The PDK used here is ASAP7 with modified .lib files: the timing, capacitance and power values were changed, while the .lef, .gds and wire RC files are unchanged. All results below are for the modified .lib, and differ from what the original PDK gives.

$ cat src/rtl/led_bank_ctrl.sv
// Memory-mapped LED bank: atomic set/clear/toggle and byte-lane writes,
// per-LED hardware blink from a programmable prescaler, registered readback.
module led_bank_ctrl #(
    parameter int unsigned      NUM_LEDS      = 24,
    parameter int unsigned      DATA_W        = 32,
    parameter int unsigned      DIV_W         = 24,
    parameter logic [DIV_W-1:0] BLINK_DIV_RST = 24'd4_999_999
) (
    input  logic                led_clk,
    input  logic                ledrst,
    input  logic                ledcs,
    input  logic                ledwrite,
    input  logic [3:0]          ledaddr,
    input  logic [DATA_W-1:0]   ledwdata,
    output logic [DATA_W-1:0]   ledrdata,
    output logic [NUM_LEDS-1:0] ledout
);

    typedef enum logic [3:0] {
        REG_DATA   = 4'h0,
        REG_SET    = 4'h1,
        REG_CLR    = 4'h2,
        REG_TOG    = 4'h3,
        REG_LANE   = 4'h4,
        REG_BMASK  = 4'h5,
        REG_BDIV   = 4'h6,
        REG_STATUS = 4'h7
    } reg_e;

    logic [NUM_LEDS-1:0] state, state_n;
    logic [NUM_LEDS-1:0] mask, mask_n;
    logic [DIV_W-1:0]    div, div_n;
    logic [DIV_W-1:0]    counter, counter_n;
    logic                phase, phase_n;
    logic [DATA_W-1:0]   rdata_n;
    logic [NUM_LEDS-1:0] ledout_n;
    logic [NUM_LEDS-1:0] wbits;
    logic [NUM_LEDS-1:0] lane_hit;
    logic [NUM_LEDS-1:0] lane_bits;

    assign wbits = ledwdata[NUM_LEDS-1:0];

    // Lanes past the top LED select no bits, so out-of-range lanes fall out naturally.
    for (genvar g = 0; g < NUM_LEDS; g++) begin : g_lane
        assign lane_hit[g]  = (ledwdata[15:8] == 8'(g / 8));
        assign lane_bits[g] = ledwdata[g % 8];
    end

    always_comb begin
        state_n = state;
        mask_n  = mask;
        div_n   = div;
        rdata_n = ledrdata;

        if (counter == div) begin
            counter_n = '0;
            phase_n   = ~phase;
        end else begin
            counter_n = counter + DIV_W'(1);
            phase_n   = phase;
        end

        if (ledcs && ledwrite) begin
            case (ledaddr)
                REG_DATA:  state_n = wbits;
                REG_SET:   state_n = state | wbits;
                REG_CLR:   state_n = state & ~wbits;
                REG_TOG:   state_n = state ^ wbits;
                REG_LANE:  state_n = (state & ~lane_hit) | (lane_bits & lane_hit);
                REG_BMASK: mask_n  = wbits;
                REG_BDIV: begin
                    div_n     = ledwdata[DIV_W-1:0];
                    counter_n = '0;
                    phase_n   = 1'b0;
                end
                default: ;
            endcase
        end

        if (ledcs && !ledwrite) begin
            rdata_n = '0;
            case (ledaddr)
                REG_DATA, REG_SET, REG_CLR, REG_TOG: rdata_n[NUM_LEDS-1:0] = state;
                REG_BMASK: rdata_n[NUM_LEDS-1:0] = mask;
                REG_BDIV:  rdata_n[DIV_W-1:0]    = div;
                REG_STATUS: begin
                    rdata_n[DIV_W:1] = counter;
                    rdata_n[0]       = phase;
                end
                default: ;
            endcase
        end

        // Display uses next-state values so a write is visible at its own edge.
        ledout_n = state_n & ~(mask_n & {NUM_LEDS{phase_n}});
    end

    always_ff @(posedge led_clk or posedge ledrst) begin
        if (ledrst) begin
            state    <= '0;
            mask     <= '0;
            div      <= BLINK_DIV_RST;
            counter  <= '0;
            phase    <= 1'b0;
            ledout   <= '0;
            ledrdata <= '0;
        end else begin
            state    <= state_n;
            mask     <= mask_n;
            div      <= div_n;
            counter  <= counter_n;
            phase    <= phase_n;
            ledout   <= ledout_n;
            ledrdata <= rdata_n;
        end
    end

endmodule

$ cat config.mk
export PLATFORM = asap7
export DESIGN_NAME = led_bank_ctrl
export DESIGN_NICKNAME = d
export VERILOG_FILES = /design/src/rtl/led_bank_ctrl.sv
export SDC_FILE = /design/constraint.sdc
export NUM_CORES = 1
export LEC_CHECK = 0
export ABC_AREA = 0
export BC_NLDM_LIB_FILES = /design/modified/asap7sc7p5t_AO_RVT_FF_nldm_211120.lib /design/modified/asap7sc7p5t_INVBUF_RVT_FF_nldm_220122.lib /design/modified/asap7sc7p5t_OA_RVT_FF_nldm_211120.lib /design/modified/asap7sc7p5t_SIMPLE_RVT_FF_nldm_211120.lib /design/modified/asap7sc7p5t_SEQ_RVT_FF_nldm_220123.lib
export BUFFER_PORTS_ARGS = -buffer_cell BUFx2_ASAP7_75t_R
export CORE_ASPECT_RATIO = 1.5
export CORE_MARGIN = 1
export CORE_UTILIZATION = 25
export CORNER = BC
export CTS_CLUSTER_DIAMETER = 20
export DETAILED_ROUTE_END_ITERATION = 8
export HOLD_SLACK_MARGIN = 6.0
export PLACE_DENSITY_LB_ADDON = 0.3
export RECOVER_POWER = 50
export SYNTH_ARGS = -nofsm -noshare
export SYNTH_HDL_FRONTEND = slang
export SYNTH_SLANG_ARGS = --single-unit
$ cat constraint.sdc
# times in ps, capacitances in fF
create_clock -name led_clk -period 460 [get_ports led_clk]
set_clock_uncertainty 10 [all_clocks]
set_input_delay 23 -clock led_clk [delete_from_list [all_inputs] [get_ports led_clk]]
set_output_delay 23 -clock led_clk [all_outputs]
set_load 1 [all_outputs]
$ cat asap7_excerpts/config.mk
# Some lines of asap7/config.mk
# A value set with ?= is a default, which the design's own settings replace.
export DONT_USE_CELLS          = *x1p*_ASAP7* *xp*_ASAP7*
export DONT_USE_CELLS          += SDF* ICG*
export PLACE_DENSITY ?= 0.60
export MIN_ROUTING_LAYER       ?= M2
export MIN_CLK_ROUTING_LAYER   ?= M4
export MAX_ROUTING_LAYER       ?= M7
$ cat asap7_excerpts/tech.lef
# Some lines of asap7/lef/asap7_tech_1x_201209.lef
LAYER M2
  TYPE ROUTING ;
  DIRECTION HORIZONTAL ;
  WIDTH 0.018 ;
  PITCH 0.045 0.036 ;
END M2
LAYER M3
  TYPE ROUTING ;
  DIRECTION VERTICAL ;
  PITCH 0.036 ;
  WIDTH 0.018 ;
END M3
LAYER M4
  TYPE ROUTING ;
  DIRECTION HORIZONTAL ;
  PITCH 0.048 ;
  WIDTH 0.024 ;
END M4
LAYER M5
  TYPE ROUTING ;
  DIRECTION VERTICAL ;
  PITCH 0.048 ;
  WIDTH 0.024 ;
END M5
LAYER M6
  TYPE ROUTING ;
  DIRECTION HORIZONTAL ;
  PITCH 0.064 ;
  WIDTH 0.032 ;
END M6
LAYER M7
  TYPE ROUTING ;
  DIRECTION VERTICAL ;
  PITCH 0.064 ;
  WIDTH 0.032 ;
  TYPE ROUTING ;
  DIRECTION VERTICAL ;
END M7
# Some lines of asap7/lef/asap7sc7p5t_28_R_1x_220121a.lef
SITE asap7sc7p5t
  CLASS CORE ;
  SIZE 0.054 BY 0.270 ;
END asap7sc7p5t
$ cat asap7_excerpts/setRC.tcl
# Some lines of asap7/setRC.tcl
# Resistance in kohm and capacitance in fF, per um of wire. Final timing uses extracted values instead.
set_layer_rc -layer M2 -resistance 4.62311E-02 -capacitance 1.84542E-01
set_layer_rc -layer M3 -resistance 3.63251E-02 -capacitance 1.53955E-01
set_layer_rc -layer M4 -resistance 2.03083E-02 -capacitance 1.89434E-01
set_layer_rc -layer M5 -resistance 1.93005E-02 -capacitance 1.71593E-01
set_layer_rc -layer M6 -resistance 1.18619E-02 -capacitance 1.76146E-01
set_layer_rc -layer M7 -resistance 1.25311E-02 -capacitance 1.47030E-01
set_wire_rc -signal -resistance 3.23151E-02 -capacitance 1.73323E-01
set_wire_rc -clock -resistance 5.13971E-02 -capacitance 1.44549E-01
$ cat asap7_excerpts/modified/cells.lib
/* Modified .lib (not the original ASAP7 values) */
/* Excerpt of the modified library that the flow read. Cells: for some kinds of gate, the type with
   the most instances after synthesis. It also covers part of the worst setup path after layout.
   Delay tables are given for some arcs of that path, cut to the rows and columns near its slews and
   loads. Where several tables fit an arc's edges, the slowest sets its delay; tables that set no
   delay on this path are left out. Further tables are examples, with their first few index points
   only. All files have the units and conditions of the first. Other cells, attributes and tables
   are omitted. */
/* /design/modified/asap7sc7p5t_AO_RVT_FF_nldm_211120.lib (modified) */
library (asap7sc7p5t_AO_RVT_FF_nldm_211120) {
  delay_model : table_lookup;
  capacitive_load_unit (1,ff);
  leakage_power_unit : "1pW";
  time_unit : "1ps";
  voltage_unit : "1V";
  nom_voltage : 0.77;
  lu_table_template (delay_template_7x7_x1) {
    variable_1 : input_net_transition;
    variable_2 : total_output_net_capacitance;
  }
  cell (AO21x1_ASAP7_75t_R) {
    area : 0.08748;
    leakage_power () {
      value : 68.8927;
    }
    pin (Y) {
      direction : output;
      function : "(A1 * A2) + (B)";
      max_capacitance : 46.08;
      timing () {
        related_pin : "A1";
        timing_sense : positive_unate;
        timing_type : combinational;
        cell_rise (delay_template_7x7_x1) {
          index_1 ("5, 10");
          index_2 ("0.72, 1.44");
          values ( \
            "10.0905, 11.952", \
            "10.809, 12.6735" \
          );
        }
      }
    }
    pin (A1) {
      direction : input;
      capacitance : 0.539407;
      rise_capacitance : 0.539407;
      fall_capacitance : 0.532089;
    }
    pin (A2) {
      direction : input;
      capacitance : 0.551731;
      rise_capacitance : 0.551731;
      fall_capacitance : 0.551581;
    }
    pin (B) {
      direction : input;
      capacitance : 0.551983;
      rise_capacitance : 0.545332;
      fall_capacitance : 0.551983;
    }
  }
}
/* /design/modified/asap7sc7p5t_INVBUF_RVT_FF_nldm_220122.lib (modified) */
library (asap7sc7p5t_INVBUF_RVT_FF_nldm_211120) {
  lu_table_template (delay_template_7x7_x1) {
    variable_1 : input_net_transition;
    variable_2 : total_output_net_capacitance;
  }
  power_lut_template (power_template_7x7_x1) {
    variable_1 : input_transition_time;
    variable_2 : total_output_net_capacitance;
  }
  cell (BUFx2_ASAP7_75t_R) {
    area : 0.0729;
    leakage_power () {
      value : 74.8016;
    }
    pin (Y) {
      direction : output;
      function : "A";
      max_capacitance : 92.16;
      internal_power () {
        related_pin : "A";
        rise_power (power_template_7x7_x1) {
          index_1 ("5, 10");
          index_2 ("1.44, 2.88");
          values ( \
            "0.364997, 0.381654", \
            "0.354072, 0.368576" \
          );
        }
      }
    }
    pin (A) {
      direction : input;
      capacitance : 0.432782;
      rise_capacitance : 0.432782;
      fall_capacitance : 0.43253;
    }
  }
  cell (BUFx3_ASAP7_75t_R) {
    area : 0.08748;
    pin (Y) {
      direction : output;
      function : "A";
      max_capacitance : 92.16;
      timing () {
        related_pin : "A";
        timing_sense : positive_unate;
        timing_type : combinational;
        cell_fall (delay_template_7x7_x1) {
          index_1 ("5, 10, 20");
          index_2 ("5.76, 11.52, 23.04");
          values ( \
            "17.9873, 23.2168, 33.1098", \
            "19.7403, 24.9719, 34.8799", \
            "23.1036, 28.3492, 38.2492" \
          );
        }
      }
    }
    pin (A) {
      direction : input;
      capacitance : 0.520135;
      rise_capacitance : 0.520025;
      fall_capacitance : 0.520135;
    }
  }
  cell (INVx1_ASAP7_75t_R) {
    area : 0.04374;
    leakage_power () {
      value : 42.7272;
    }
    pin (Y) {
      direction : output;
      function : "!A";
      max_capacitance : 46.08;
      timing () {
        related_pin : "A";
        timing_sense : negative_unate;
        timing_type : combinational;
        cell_fall (delay_template_7x7_x1) {
          index_1 ("10, 20, 40");
          index_2 ("0.72, 1.44");
          values ( \
            "7.15162, 9.60342", \
            "9.00409, 12.2938", \
            "11.3147, 15.7502" \
          );
        }
      }
    }
    pin (A) {
      direction : input;
      capacitance : 0.574321;
      rise_capacitance : 0.57429;
      fall_capacitance : 0.574321;
    }
  }
}
/* /design/modified/asap7sc7p5t_OA_RVT_FF_nldm_211120.lib (modified) */
library (asap7sc7p5t_OA_RVT_FF_nldm_211120) {
  lu_table_template (delay_template_7x7_x1) {
    variable_1 : input_net_transition;
    variable_2 : total_output_net_capacitance;
  }
  power_lut_template (power_template_7x7_x1) {
    variable_1 : input_transition_time;
    variable_2 : total_output_net_capacitance;
  }
  cell (OA211x2_ASAP7_75t_R) {
    area : 0.11664;
    pin (Y) {
      direction : output;
      function : "(A1 * B * C) + (A2 * B * C)";
      max_capacitance : 92.16;
      timing () {
        related_pin : "C";
        timing_sense : positive_unate;
        timing_type : combinational;
        when : "(A1 * A2 * B)";
        cell_fall (delay_template_7x7_x1) {
          index_1 ("80, 160, 320");
          index_2 ("1.44, 2.88");
          values ( \
            "65.9254, 69.9395", \
            "88.5084, 92.9245", \
            "122.234, 127.202" \
          );
        }
      }
    }
    pin (A1) {
      direction : input;
      capacitance : 0.573636;
      rise_capacitance : 0.568837;
      fall_capacitance : 0.573636;
    }
    pin (A2) {
      direction : input;
      capacitance : 0.604644;
      rise_capacitance : 0.604271;
      fall_capacitance : 0.604644;
    }
    pin (B) {
      direction : input;
      capacitance : 0.463238;
      rise_capacitance : 0.463238;
      fall_capacitance : 0.456108;
    }
    pin (C) {
      direction : input;
      capacitance : 0.474097;
      rise_capacitance : 0.474097;
      fall_capacitance : 0.465491;
    }
  }
  cell (OA21x2_ASAP7_75t_R) {
    area : 0.10206;
    leakage_power () {
      value : 101.818;
    }
    pin (Y) {
      direction : output;
      function : "(A1 * B) + (A2 * B)";
      max_capacitance : 92.16;
      internal_power () {
        related_pin : "B";
        when : "(!A1 * A2)";
        rise_power (power_template_7x7_x1) {
          index_1 ("5, 10, 20");
          index_2 ("1.44, 2.88, 5.76");
          values ( \
            "0.271953, 0.284538, 0.298563", \
            "0.264563, 0.276313, 0.291083", \
            "0.258606, 0.267015, 0.272194" \
          );
        }
      }
    }
    pin (A1) {
      direction : input;
      capacitance : 0.655458;
      rise_capacitance : 0.646727;
      fall_capacitance : 0.655458;
    }
    pin (A2) {
      direction : input;
      capacitance : 0.687399;
      rise_capacitance : 0.687399;
      fall_capacitance : 0.687326;
    }
    pin (B) {
      direction : input;
      capacitance : 0.6745;
      rise_capacitance : 0.6745;
      fall_capacitance : 0.667007;
    }
  }
}
/* /design/modified/asap7sc7p5t_SIMPLE_RVT_FF_nldm_211120.lib (modified) */
library (asap7sc7p5t_SIMPLE_RVT_FF_nldm_250407) {
  lu_table_template (delay_template_7x7) {
    variable_1 : input_net_transition;
    variable_2 : total_output_net_capacitance;
  }
  cell (AND3x1_ASAP7_75t_R) {
    area : 0.08748;
    cell_leakage_power : 90.2752;
    leakage_power () {
      value : 90.2752;
    }
    pin (Y) {
      direction : output;
      function : "(A * B * C)";
      max_capacitance : 46.08;
      timing () {
        related_pin : "A";
        timing_sense : positive_unate;
        timing_type : combinational;
        cell_rise (delay_template_7x7) {
          index_1 ("5, 10");
          index_2 ("0.72, 1.44, 2.88");
          values ( \
            "14.431, 16.7764, 20.7813", \
            "15.5814, 17.9138, 21.9125" \
          );
        }
      }
    }
    pin (A) {
      direction : input;
      capacitance : 0.614123;
      rise_capacitance : 0.613277;
      fall_capacitance : 0.614123;
    }
    pin (B) {
      direction : input;
      capacitance : 0.5757;
      rise_capacitance : 0.5757;
      fall_capacitance : 0.565199;
    }
    pin (C) {
      direction : input;
      capacitance : 0.606692;
      rise_capacitance : 0.606692;
      fall_capacitance : 0.595469;
    }
  }
  cell (NAND2x1_ASAP7_75t_R) {
    area : 0.08748;
    cell_leakage_power : 63.5298;
    leakage_power () {
      value : 63.5298;
    }
    pin (Y) {
      direction : output;
      function : "(!A) + (!B)";
      max_capacitance : 46.08;
      timing () {
        related_pin : "A";
        timing_sense : negative_unate;
        timing_type : combinational;
        cell_rise (delay_template_7x7) {
          index_1 ("5, 10");
          index_2 ("0.72, 1.44, 2.88");
          values ( \
            "7.83249, 9.85477, 13.7858", \
            "9.48792, 11.5223, 15.4801" \
          );
        }
      }
    }
    pin (A) {
      direction : input;
      capacitance : 0.766076;
      rise_capacitance : 0.766076;
      fall_capacitance : 0.74217;
    }
    pin (B) {
      direction : input;
      capacitance : 0.76719;
      rise_capacitance : 0.766047;
      fall_capacitance : 0.76719;
    }
  }
  cell (NOR2x1_ASAP7_75t_R) {
    area : 0.08748;
    cell_leakage_power : 50.0015;
    leakage_power () {
      value : 50.0015;
    }
    pin (Y) {
      direction : output;
      function : "(!A * !B)";
      max_capacitance : 46.08;
      timing () {
        related_pin : "A";
        timing_sense : negative_unate;
        timing_type : combinational;
        cell_rise (delay_template_7x7) {
          index_1 ("5, 10, 20");
          index_2 ("0.72, 1.44, 2.88");
          values ( \
            "5.14832, 6.5817, 9.3852", \
            "6.07307, 7.5522, 10.3697", \
            "7.26445, 9.02797, 12.1587" \
          );
        }
      }
    }
    pin (A) {
      direction : input;
      capacitance : 0.871552;
      rise_capacitance : 0.8422;
      fall_capacitance : 0.871552;
    }
    pin (B) {
      direction : input;
      capacitance : 0.883352;
      rise_capacitance : 0.883352;
      fall_capacitance : 0.881784;
    }
  }
  cell (OR3x1_ASAP7_75t_R) {
    area : 0.08748;
    cell_leakage_power : 89.5522;
    leakage_power () {
      value : 89.5522;
    }
    pin (Y) {
      direction : output;
      function : "(A) + (B) + (C)";
      max_capacitance : 46.08;
    }
    pin (A) {
      direction : input;
      capacitance : 0.581789;
      rise_capacitance : 0.581789;
      fall_capacitance : 0.580696;
    }
    pin (B) {
      direction : input;
      capacitance : 0.545736;
      rise_capacitance : 0.535299;
      fall_capacitance : 0.545736;
    }
    pin (C) {
      direction : input;
      capacitance : 0.575179;
      rise_capacitance : 0.563515;
      fall_capacitance : 0.575179;
    }
  }
  cell (OR4x1_ASAP7_75t_R) {
    area : 0.10206;
    pin (Y) {
      direction : output;
      function : "(A) + (B) + (C) + (D)";
      max_capacitance : 46.08;
      timing () {
        related_pin : "B";
        timing_sense : positive_unate;
        timing_type : combinational;
        cell_fall (delay_template_7x7) {
          index_1 ("40, 80");
          index_2 ("0.72, 1.44, 2.88");
          values ( \
            "35.891, 39.3775, 44.9636", \
            "43.0037, 46.561, 52.2866" \
          );
        }
      }
    }
    pin (A) {
      direction : input;
      capacitance : 0.584668;
      rise_capacitance : 0.584668;
      fall_capacitance : 0.583288;
    }
    pin (B) {
      direction : input;
      capacitance : 0.546144;
      rise_capacitance : 0.535908;
      fall_capacitance : 0.546144;
    }
    pin (C) {
      direction : input;
      capacitance : 0.544977;
      rise_capacitance : 0.533703;
      fall_capacitance : 0.544977;
    }
    pin (D) {
      direction : input;
      capacitance : 0.561094;
      rise_capacitance : 0.548836;
      fall_capacitance : 0.561094;
    }
  }
  cell (TIEHIx1_ASAP7_75t_R) {
    area : 0.04374;
    cell_leakage_power : 0.709174;
    leakage_power () {
      value : 0.709174;
    }
    pin (H) {
      direction : output;
      function : "1";
    }
  }
  cell (XOR2x2_ASAP7_75t_R) {
    area : 0.16038;
    cell_leakage_power : 141.948;
    leakage_power () {
      value : 141.948;
    }
    pin (Y) {
      direction : output;
      function : "(A * !B) + (!A * B)";
      max_capacitance : 92.16;
      timing () {
        related_pin : "A";
        timing_sense : non_unate;
        timing_type : combinational;
        cell_rise (delay_template_7x7) {
          index_1 ("5, 10, 20");
          index_2 ("1.44, 2.88");
          values ( \
            "18.7767, 20.8782", \
            "19.9694, 22.0742", \
            "22.0438, 24.1503" \
          );
        }
      }
    }
    pin (A) {
      direction : input;
      capacitance : 0.926118;
      rise_capacitance : 0.854409;
      fall_capacitance : 0.926118;
    }
    pin (B) {
      direction : input;
      capacitance : 1.00602;
      rise_capacitance : 1.00602;
      fall_capacitance : 0.999936;
    }
  }
}
/* /design/modified/asap7sc7p5t_SEQ_RVT_FF_nldm_220123.lib (modified) */
library (asap7sc7p5t_SEQ_RVT_FF_nldm_220123) {
  lu_table_template (delay_template_7x7) {
    variable_1 : input_net_transition;
    variable_2 : total_output_net_capacitance;
  }
  power_lut_template (passive_power_template_7x1) {
    variable_1 : input_transition_time;
  }
  cell (DFFASRHQNx1_ASAP7_75t_R) {
    area : 0.37908;
    leakage_power () {
      value : 196.391;
    }
    pin (QN) {
      direction : output;
      function : "IQN";
      max_capacitance : 46.08;
      timing () {
        related_pin : "CLK";
        timing_sense : non_unate;
        timing_type : rising_edge;
        cell_rise (delay_template_7x7) {
          index_1 ("5, 10, 20");
          index_2 ("0.72, 1.44, 2.88");
          values ( \
            "31.7718, 34.8092, 39.8226", \
            "33.0747, 36.1209, 41.1367", \
            "35.4034, 38.4499, 43.4653" \
          );
        }
      }
    }
    pin (CLK) {
      direction : input;
      capacitance : 0.533341;
      rise_capacitance : 0.533341;
      fall_capacitance : 0.533135;
      internal_power () {
        when : "(!D * !RESETN * !SETN * !QN)";
        rise_power (passive_power_template_7x1) {
          index_1 ("5, 10, 20");
          values ( \
            "0.478335, 0.471414, 0.46471" \
          );
        }
      }
    }
    pin (D) {
      direction : input;
      capacitance : 0.660835;
      rise_capacitance : 0.660835;
      fall_capacitance : 0.657742;
    }
    pin (RESETN) {
      direction : input;
      capacitance : 0.851084;
      rise_capacitance : 0.851084;
      fall_capacitance : 0.848321;
    }
    pin (SETN) {
      direction : input;
      capacitance : 1.23433;
      rise_capacitance : 1.23184;
      fall_capacitance : 1.23433;
    }
    ff (IQN,IQNN) {
      clear : "!SETN";
      clocked_on : "CLK";
      next_state : "!D";
      preset : "!RESETN";
    }
  }
}
Results with the modified .lib:
Word level (Yosys, flattened, before mapping):

Index checks and enable logic that the tools add are counted.
Widths: inputs -> output; s select.

* input bits: 40
* flip-flop bits (word level): 146
* word-level logic and storage cells: 49
* output and inout bits: 56

* bitwise operators: 12
* multiplexer cells: 12
* reduce and logical (&&, ||, !) cells: 7
* eq/ne operators: 10
* add/subtract/negate cells: 1

Operators with widths (count)
* $mux 24: 6
* $and 24x24->24: 5
* $pmux 24 s5: 1
* $pmux 24 s4: 1
* $not 24->24: 3
* $or 24x24->24: 2
* $add 24x1->24 const B: 1
* $eq 24x24->1: 1
* $xor 24x24->24: 1
* $eq 4x3->1 const B: 4
* $eq 4x2->1 const B: 2
* $eq 8x1->1 const B: 1
* $eq 8x2->1 const B: 1
* $logic_not 8->1: 1
* $eq 4x1->1 const B: 1
* $logic_not 4->1: 1
* $mux 1: 4
* $reduce_or 4->1: 1
* $logic_and 1x1->1: 2
* $reduce_and 2->1: 1
* $logic_not 1->1: 1
* $not 1->1: 1

Longest topological paths before layout:

* depth in word-level cells: 7
* mapped depth: 10
* mapped depth without buffers: 6

Worst setup path before layout:

No wires, ideal clock.

* kind: register -> register
* start point: register counter[2]
* end point: register counter[19]
* data required time: 437.1 ps
* setup time: 12.9 ps
* path buffers: 3
* clock period less this slack: 279.4 ps
* path slack: 180.6 ps
* cell stages (with the launch flop): 10
* data arrival time: 256.5 ps
* cell sequence: DFFASRHQNx1 BUFx6f OR5x1 OR5x1 BUFx3 OR2x2 BUFx6f OR4x1 NAND2x1 OA211x2

* cells in the longest elaborated chain, start to end: 4
* elaborated cells between the ends (all ways): 5
* those cells by class: add/sub: 1; eq/ne: 1; mux: 3

RTL lines
* start, declared: RTL line 33 `logic [DIV_W-1:0] counter, counter_n;`
* start signal, assigned: RTL line 111 `counter <= counter_n;`
* $add 24x1->24 or $eq 24x24->1 (tied branches): RTL line 59, 55
* $mux 24 (*): RTL line 55 `if (counter == div) begin`
* $mux 24: RTL line 64 `case (ledaddr)`
* $mux 24 (*): RTL line 63 `if (ledcs && ledwrite) begin`
* net counter_n[19]: RTL line 33

The timed path passes the listed nets; every way through them passes the cells marked *.
A chain may end at the register's enable or synchronous reset.

Worst setup path in the final report:

* start point: input ledaddr[1]
* end point: register ledout[19]

* cells in the longest elaborated chain, start to end: 6
* elaborated cells between the ends (all ways): 16
* those cells by class: eq/ne: 6; mux: 6; bitwise: 3; reduce/logical: 1

RTL lines
* start, declared: RTL line 13 `input logic [3:0] ledaddr,`
* $eq 4x3->1: RTL line 64
* $mux 24 or $mux 1 (tied branches): RTL line 64
* $mux 24 or $mux 1 (tied branches): RTL line 63
* $and 24x24->24: RTL line 95 `ledout_n = state_n & ~(mask_n & {NUM_LEDS{phase_n}});`
* $not 24->24: RTL line 95
* $and 24x24->24 (*): RTL line 95
* net ledout_n[19]: RTL line 36 `logic [NUM_LEDS-1:0] ledout_n;`
* end signal, assigned: RTL line 113 `ledout <= ledout_n;`
* end, declared: RTL line 16 `output logic [NUM_LEDS-1:0] ledout`

Marks and branches as above.

The excerpt's cells in the synthesized netlist:

Instances and area
* DFFASRHQNx1: count 146, area 55.346 um2
* INVx1: count 111, area 4.855 um2
* OA21x2: count 101, area 10.308 um2
* BUFx2: count 90, area 6.561 um2
* NAND2x1: count 65, area 5.686 um2
* OA211x2: count 52, area 6.065 um2
* AND3x1: count 38, area 3.324 um2
* AO21x1: count 37, area 3.237 um2
* XOR2x2: count 29, area 4.651 um2
* OR3x1: count 17, area 1.487 um2
* NOR2x1: count 11, area 0.962 um2
* OR4x1: count 10, area 1.021 um2
* BUFx3: count 3, area 0.262 um2
* TIEHIx1: count 1, area 0.044 um2
* other types (17): count 150, area 18.444 um2
* total: count 861, area 122.253 um2

Slew, load and delay along the final worst setup path:

Loads are pin plus wire capacitance. Wire resistance can move a delay away from a plain table lookup.

* kind: input -> register
* input arrival: 23.0 ps

Arc by arc
* BUFx2: pins A to Y, transitions rise to rise, wire delay to the input 0.0 ps, slew at the input 0.1 ps, fanout 1, load 0.64 fF, arc delay 10.9 ps
* BUFx2: pins A to Y, transitions rise to rise, wire delay to the input 0.1 ps, slew at the input 5.7 ps, fanout 7, load 5.64 fF, arc delay 20.4 ps
* INVx1: pins A to Y, transitions rise to fall, wire delay to the input 0.4 ps, slew at the input 22.6 ps, fanout 1, load 0.54 fF, arc delay 8.4 ps
* BUFx3: pins A to Y, transitions fall to fall, wire delay to the input 0.0 ps, slew at the input 9.6 ps, fanout 27, load 22.22 fF, arc delay 31.8 ps
* OR4x1: pins B to Y, transitions fall to fall, wire delay to the input 4.1 ps, slew at the input 48.9 ps, fanout 1, load 0.57 fF, arc delay 36.7 ps
* BUFx3: pins A to Y, transitions fall to fall, wire delay to the input 0.0 ps, slew at the input 11.9 ps, fanout 26, load 21.78 fF, arc delay 28.1 ps
* OR2x2: pins A to Y, transitions fall to fall, wire delay to the input 5.5 ps, slew at the input 51.3 ps, fanout 48, load 41.21 fF, arc delay 81.1 ps
* OA211x2: pins C to Y, transitions fall to fall, wire delay to the input 13.6 ps, slew at the input 141.6 ps, fanout 1, load 0.75 fF, arc delay 81.2 ps
* INVx1: pins A to Y, transitions fall to rise, wire delay to the input 0.1 ps, slew at the input 17.2 ps, fanout 1, load 0.80 fF, arc delay 10.2 ps
* OA21x2: pins A2 to Y, transitions rise to rise, wire delay to the input 0.0 ps, slew at the input 11.7 ps, fanout 1, load 0.79 fF, arc delay 20.5 ps

* data arrival time: 376.3 ps
* data required time: 493.2 ps
* path slack: 116.9 ps

Results with the modified .lib:
==> results.yml <==
final_layout:
  drive_gt1_share_pct: 38.2
  area.growth.synth_to_final_pct: 19.9
  most-common-layout-cells: "BUFx2 (155), DFFASRHQNx1 (146), TIEHIx1 (146)"
  nets: 1136
  final_common_cell: "BUFx2"
  design_area_um2: 147
  insertedDiodeCount: 0
  final_util_pct: 30.2
  fill_cells: 2285
routing:
  wl_um: 3380
  drc_errors: 0
  viasPerCell: 7.02
  drt-initial-drc-count: 250
  dr.pass1.iters: 5
  drtAntennaViolNets: 0
  vias: 9178
  wl_per_cell_um: 2.58
timing:
  tightest_slew_ps: 285
  relSlewSlack_pct: 10.8
  rsz0062_at_grt: "no"
  slew_viol_final: 0
  hold_viol_final: 0
  setup_viol: 0
  fmax_ghz: 2.91
  finalCriticalPeriod_ps: 343
  finalCritPeriodShare_pct: 74.6
  hold_slack_ps: 7.05
  timing.setup.tns_ps: 0
pwr:
  peakVddDrop_uv: 4790
  power.static_leakage_nw: 68.9
  power.total_mw: 2.16
  powerDensity_nw_per_um2: 14800
floorplanning:
  dieHeight_um: 29.1
  die_area_um2: 583
  coreArea_um2: 486
  num_io_pins: 96
  initial_utilization_pct: 25.2
  chipWidth_um: 20.1
  core.rowCount: 100
clocking:
  clkSinkCount: 146
  post_cts_resized: 0
  cts_tree: "built"
  cts-root-buf: "BUFx8"
  clock_path_buffers: 2
  h-tree-depth: 4
  path_clk_slew_ps: 12
  clk_latency_ps: 64
  numCtsBuffers: 17
critical_path:
  cp.required_ps: 493
  endpoint_kind: "flip-flop"
  path_max_fanout: 48
  worst-setup-path-type: "input port to flip-flop"
  start_kind: "input port"
  cp.arrival_ps: 376
logic_synthesis:
  synth.avg_cell_area_um2: 0.142
  yosysWarnings: 1
  synth_area_um2: 122
  async_flop_share_pct: 100
  seq_area_frac_synth_pct: 45.3
  synth_top_area_share_pct: 45.3
  synth_cell_type_count: 31
  synth-main-ff-cell: "DFFASRHQNx1"
  ys_ff_latch: 146
  synth_cells: 861
  synth_area_leaders: "DFFASRHQNx1 (45%), OA21x2 (8.4%), BUFx2 (5.4%)"
  yosysTopAreaCell: "DFFASRHQNx1"
job:
  cap_violations: 0
place:
  post_dp_cell_area_um2: 134
  dp_hpwl_um: 2330
  place_congestion: 0.574
  portBuffers: 80
global_routing:
  grt.overflow.total: 0
  grt_pass1_wl_um: 4910
  grt_max_degree: 62
  grtUsageTotal_pct: 6.96
  grt_pass1_vias: 8074
min_path:
  hold_path.class: "input port to flip-flop"
run_status:
  outcome: "completed"
worst paths after layout:
path | start | end | slack (ps) | cells past startpoint
worst max-delay path | ledaddr[1] | ledout[19] | 117 | 10
worst max register to register | counter[0] | counter[23] | 145 | 6
worst min register to register | ledrdata[2] | ledrdata[2] | 22 | 1
max in group asynchronous | ledrst | div[18] | 276 | 5
min in group asynchronous | ledrst | ledrdata[9] | 19 | 5
worst min-delay path | ledwdata[6] | state[6] | 7 | 4
power by group:
group,leakage [nW],internal (mW),switching (mW)
registers,17.4,0.764,0.0846
clock network,5.99,0.577,0.226
logic,45.4,0.328,0.184
total,68.9,1.67,0.495
state kept, by name, summed over array words and instances (netlist names):
name / count
counter: 24
div: 24
ledout: 24
ledrdata: 25
mask: 24
phase: 1
state: 24
layer usage:
| metal | wire length [um] | GRT usage, % | share of wire (%) | vias up |
|---|---|---|---|---|
| M6 | 0 | 0 | 0 | 0 |
| M1 | - | - | - | 3249 |
| M7 | 0 | 0 | 0 | - |
| M2 | 1260 | 15.0 | 37 | 5315 |
| M3 | 1780 | 14.9 | 53 | 520 |
| M4 | 227 | 1.57 | 6.7 | 92 |
| M5 | 114 | 2.29 | 3.4 | 2 |
per-stage QoR:
step,setup slack [ps],cells
final,117,1308
after floorplan,179,1012
after CTS,129,1308
after global routing,113,1308
after global placement,81.9,1205
after detailed placement,81.3,1205
synth_stat cells (all sizes together), types with 24 or more instances:
cell type	count
DFFASRHQN	146
INV	111
OA21	101
BUF	96
NAND2	65
OA211	52
AND3	38
AO21	37
XOR2	29
AOI21	27
OA22	24
critical path: stages:
cell,delay (ps)
BUFx2,11
BUFx2,20
INVx1,8
BUFx3,32
OR4x1,37
BUFx3,28
OR2x2,81
OA211x2,81
INVx1,10
OA21x2,21
kinds of logic after synthesis:
| logic type | synth area share [%] |
|---|---|
| XOR/XNOR | 3.94 |
| buffers and inverters | 9.89 |
| other | 0.0716 |
| flip-flops | 45.3 |
| AND/OR/NAND/NOR | 13.2 |
| AO/OA/AOI/OAI | 27.6 |
area by class of cell:
type / count / area (um^2) / area share [%]
clock buffer: 19 / 5.54 / 3.78
clock inverter: 12 / 1.79 / 1.22
inverter: 111 / 4.86 / 3.31
multi-input combinational: 506 / 54.7 / 37.3
sequential: 146 / 55.3 / 37.7
tap: 200 / 5.83 / 3.98
tie: 153 / 6.69 / 4.56
timing repair buffer: 161 / 11.8 / 8.06
timing repair:
item                                   CTS  global route
setup buffers                            0             0
endpoints found under the hold margin  115             0
hold buffers                            72             0
(Power assumes the default switching activity.)
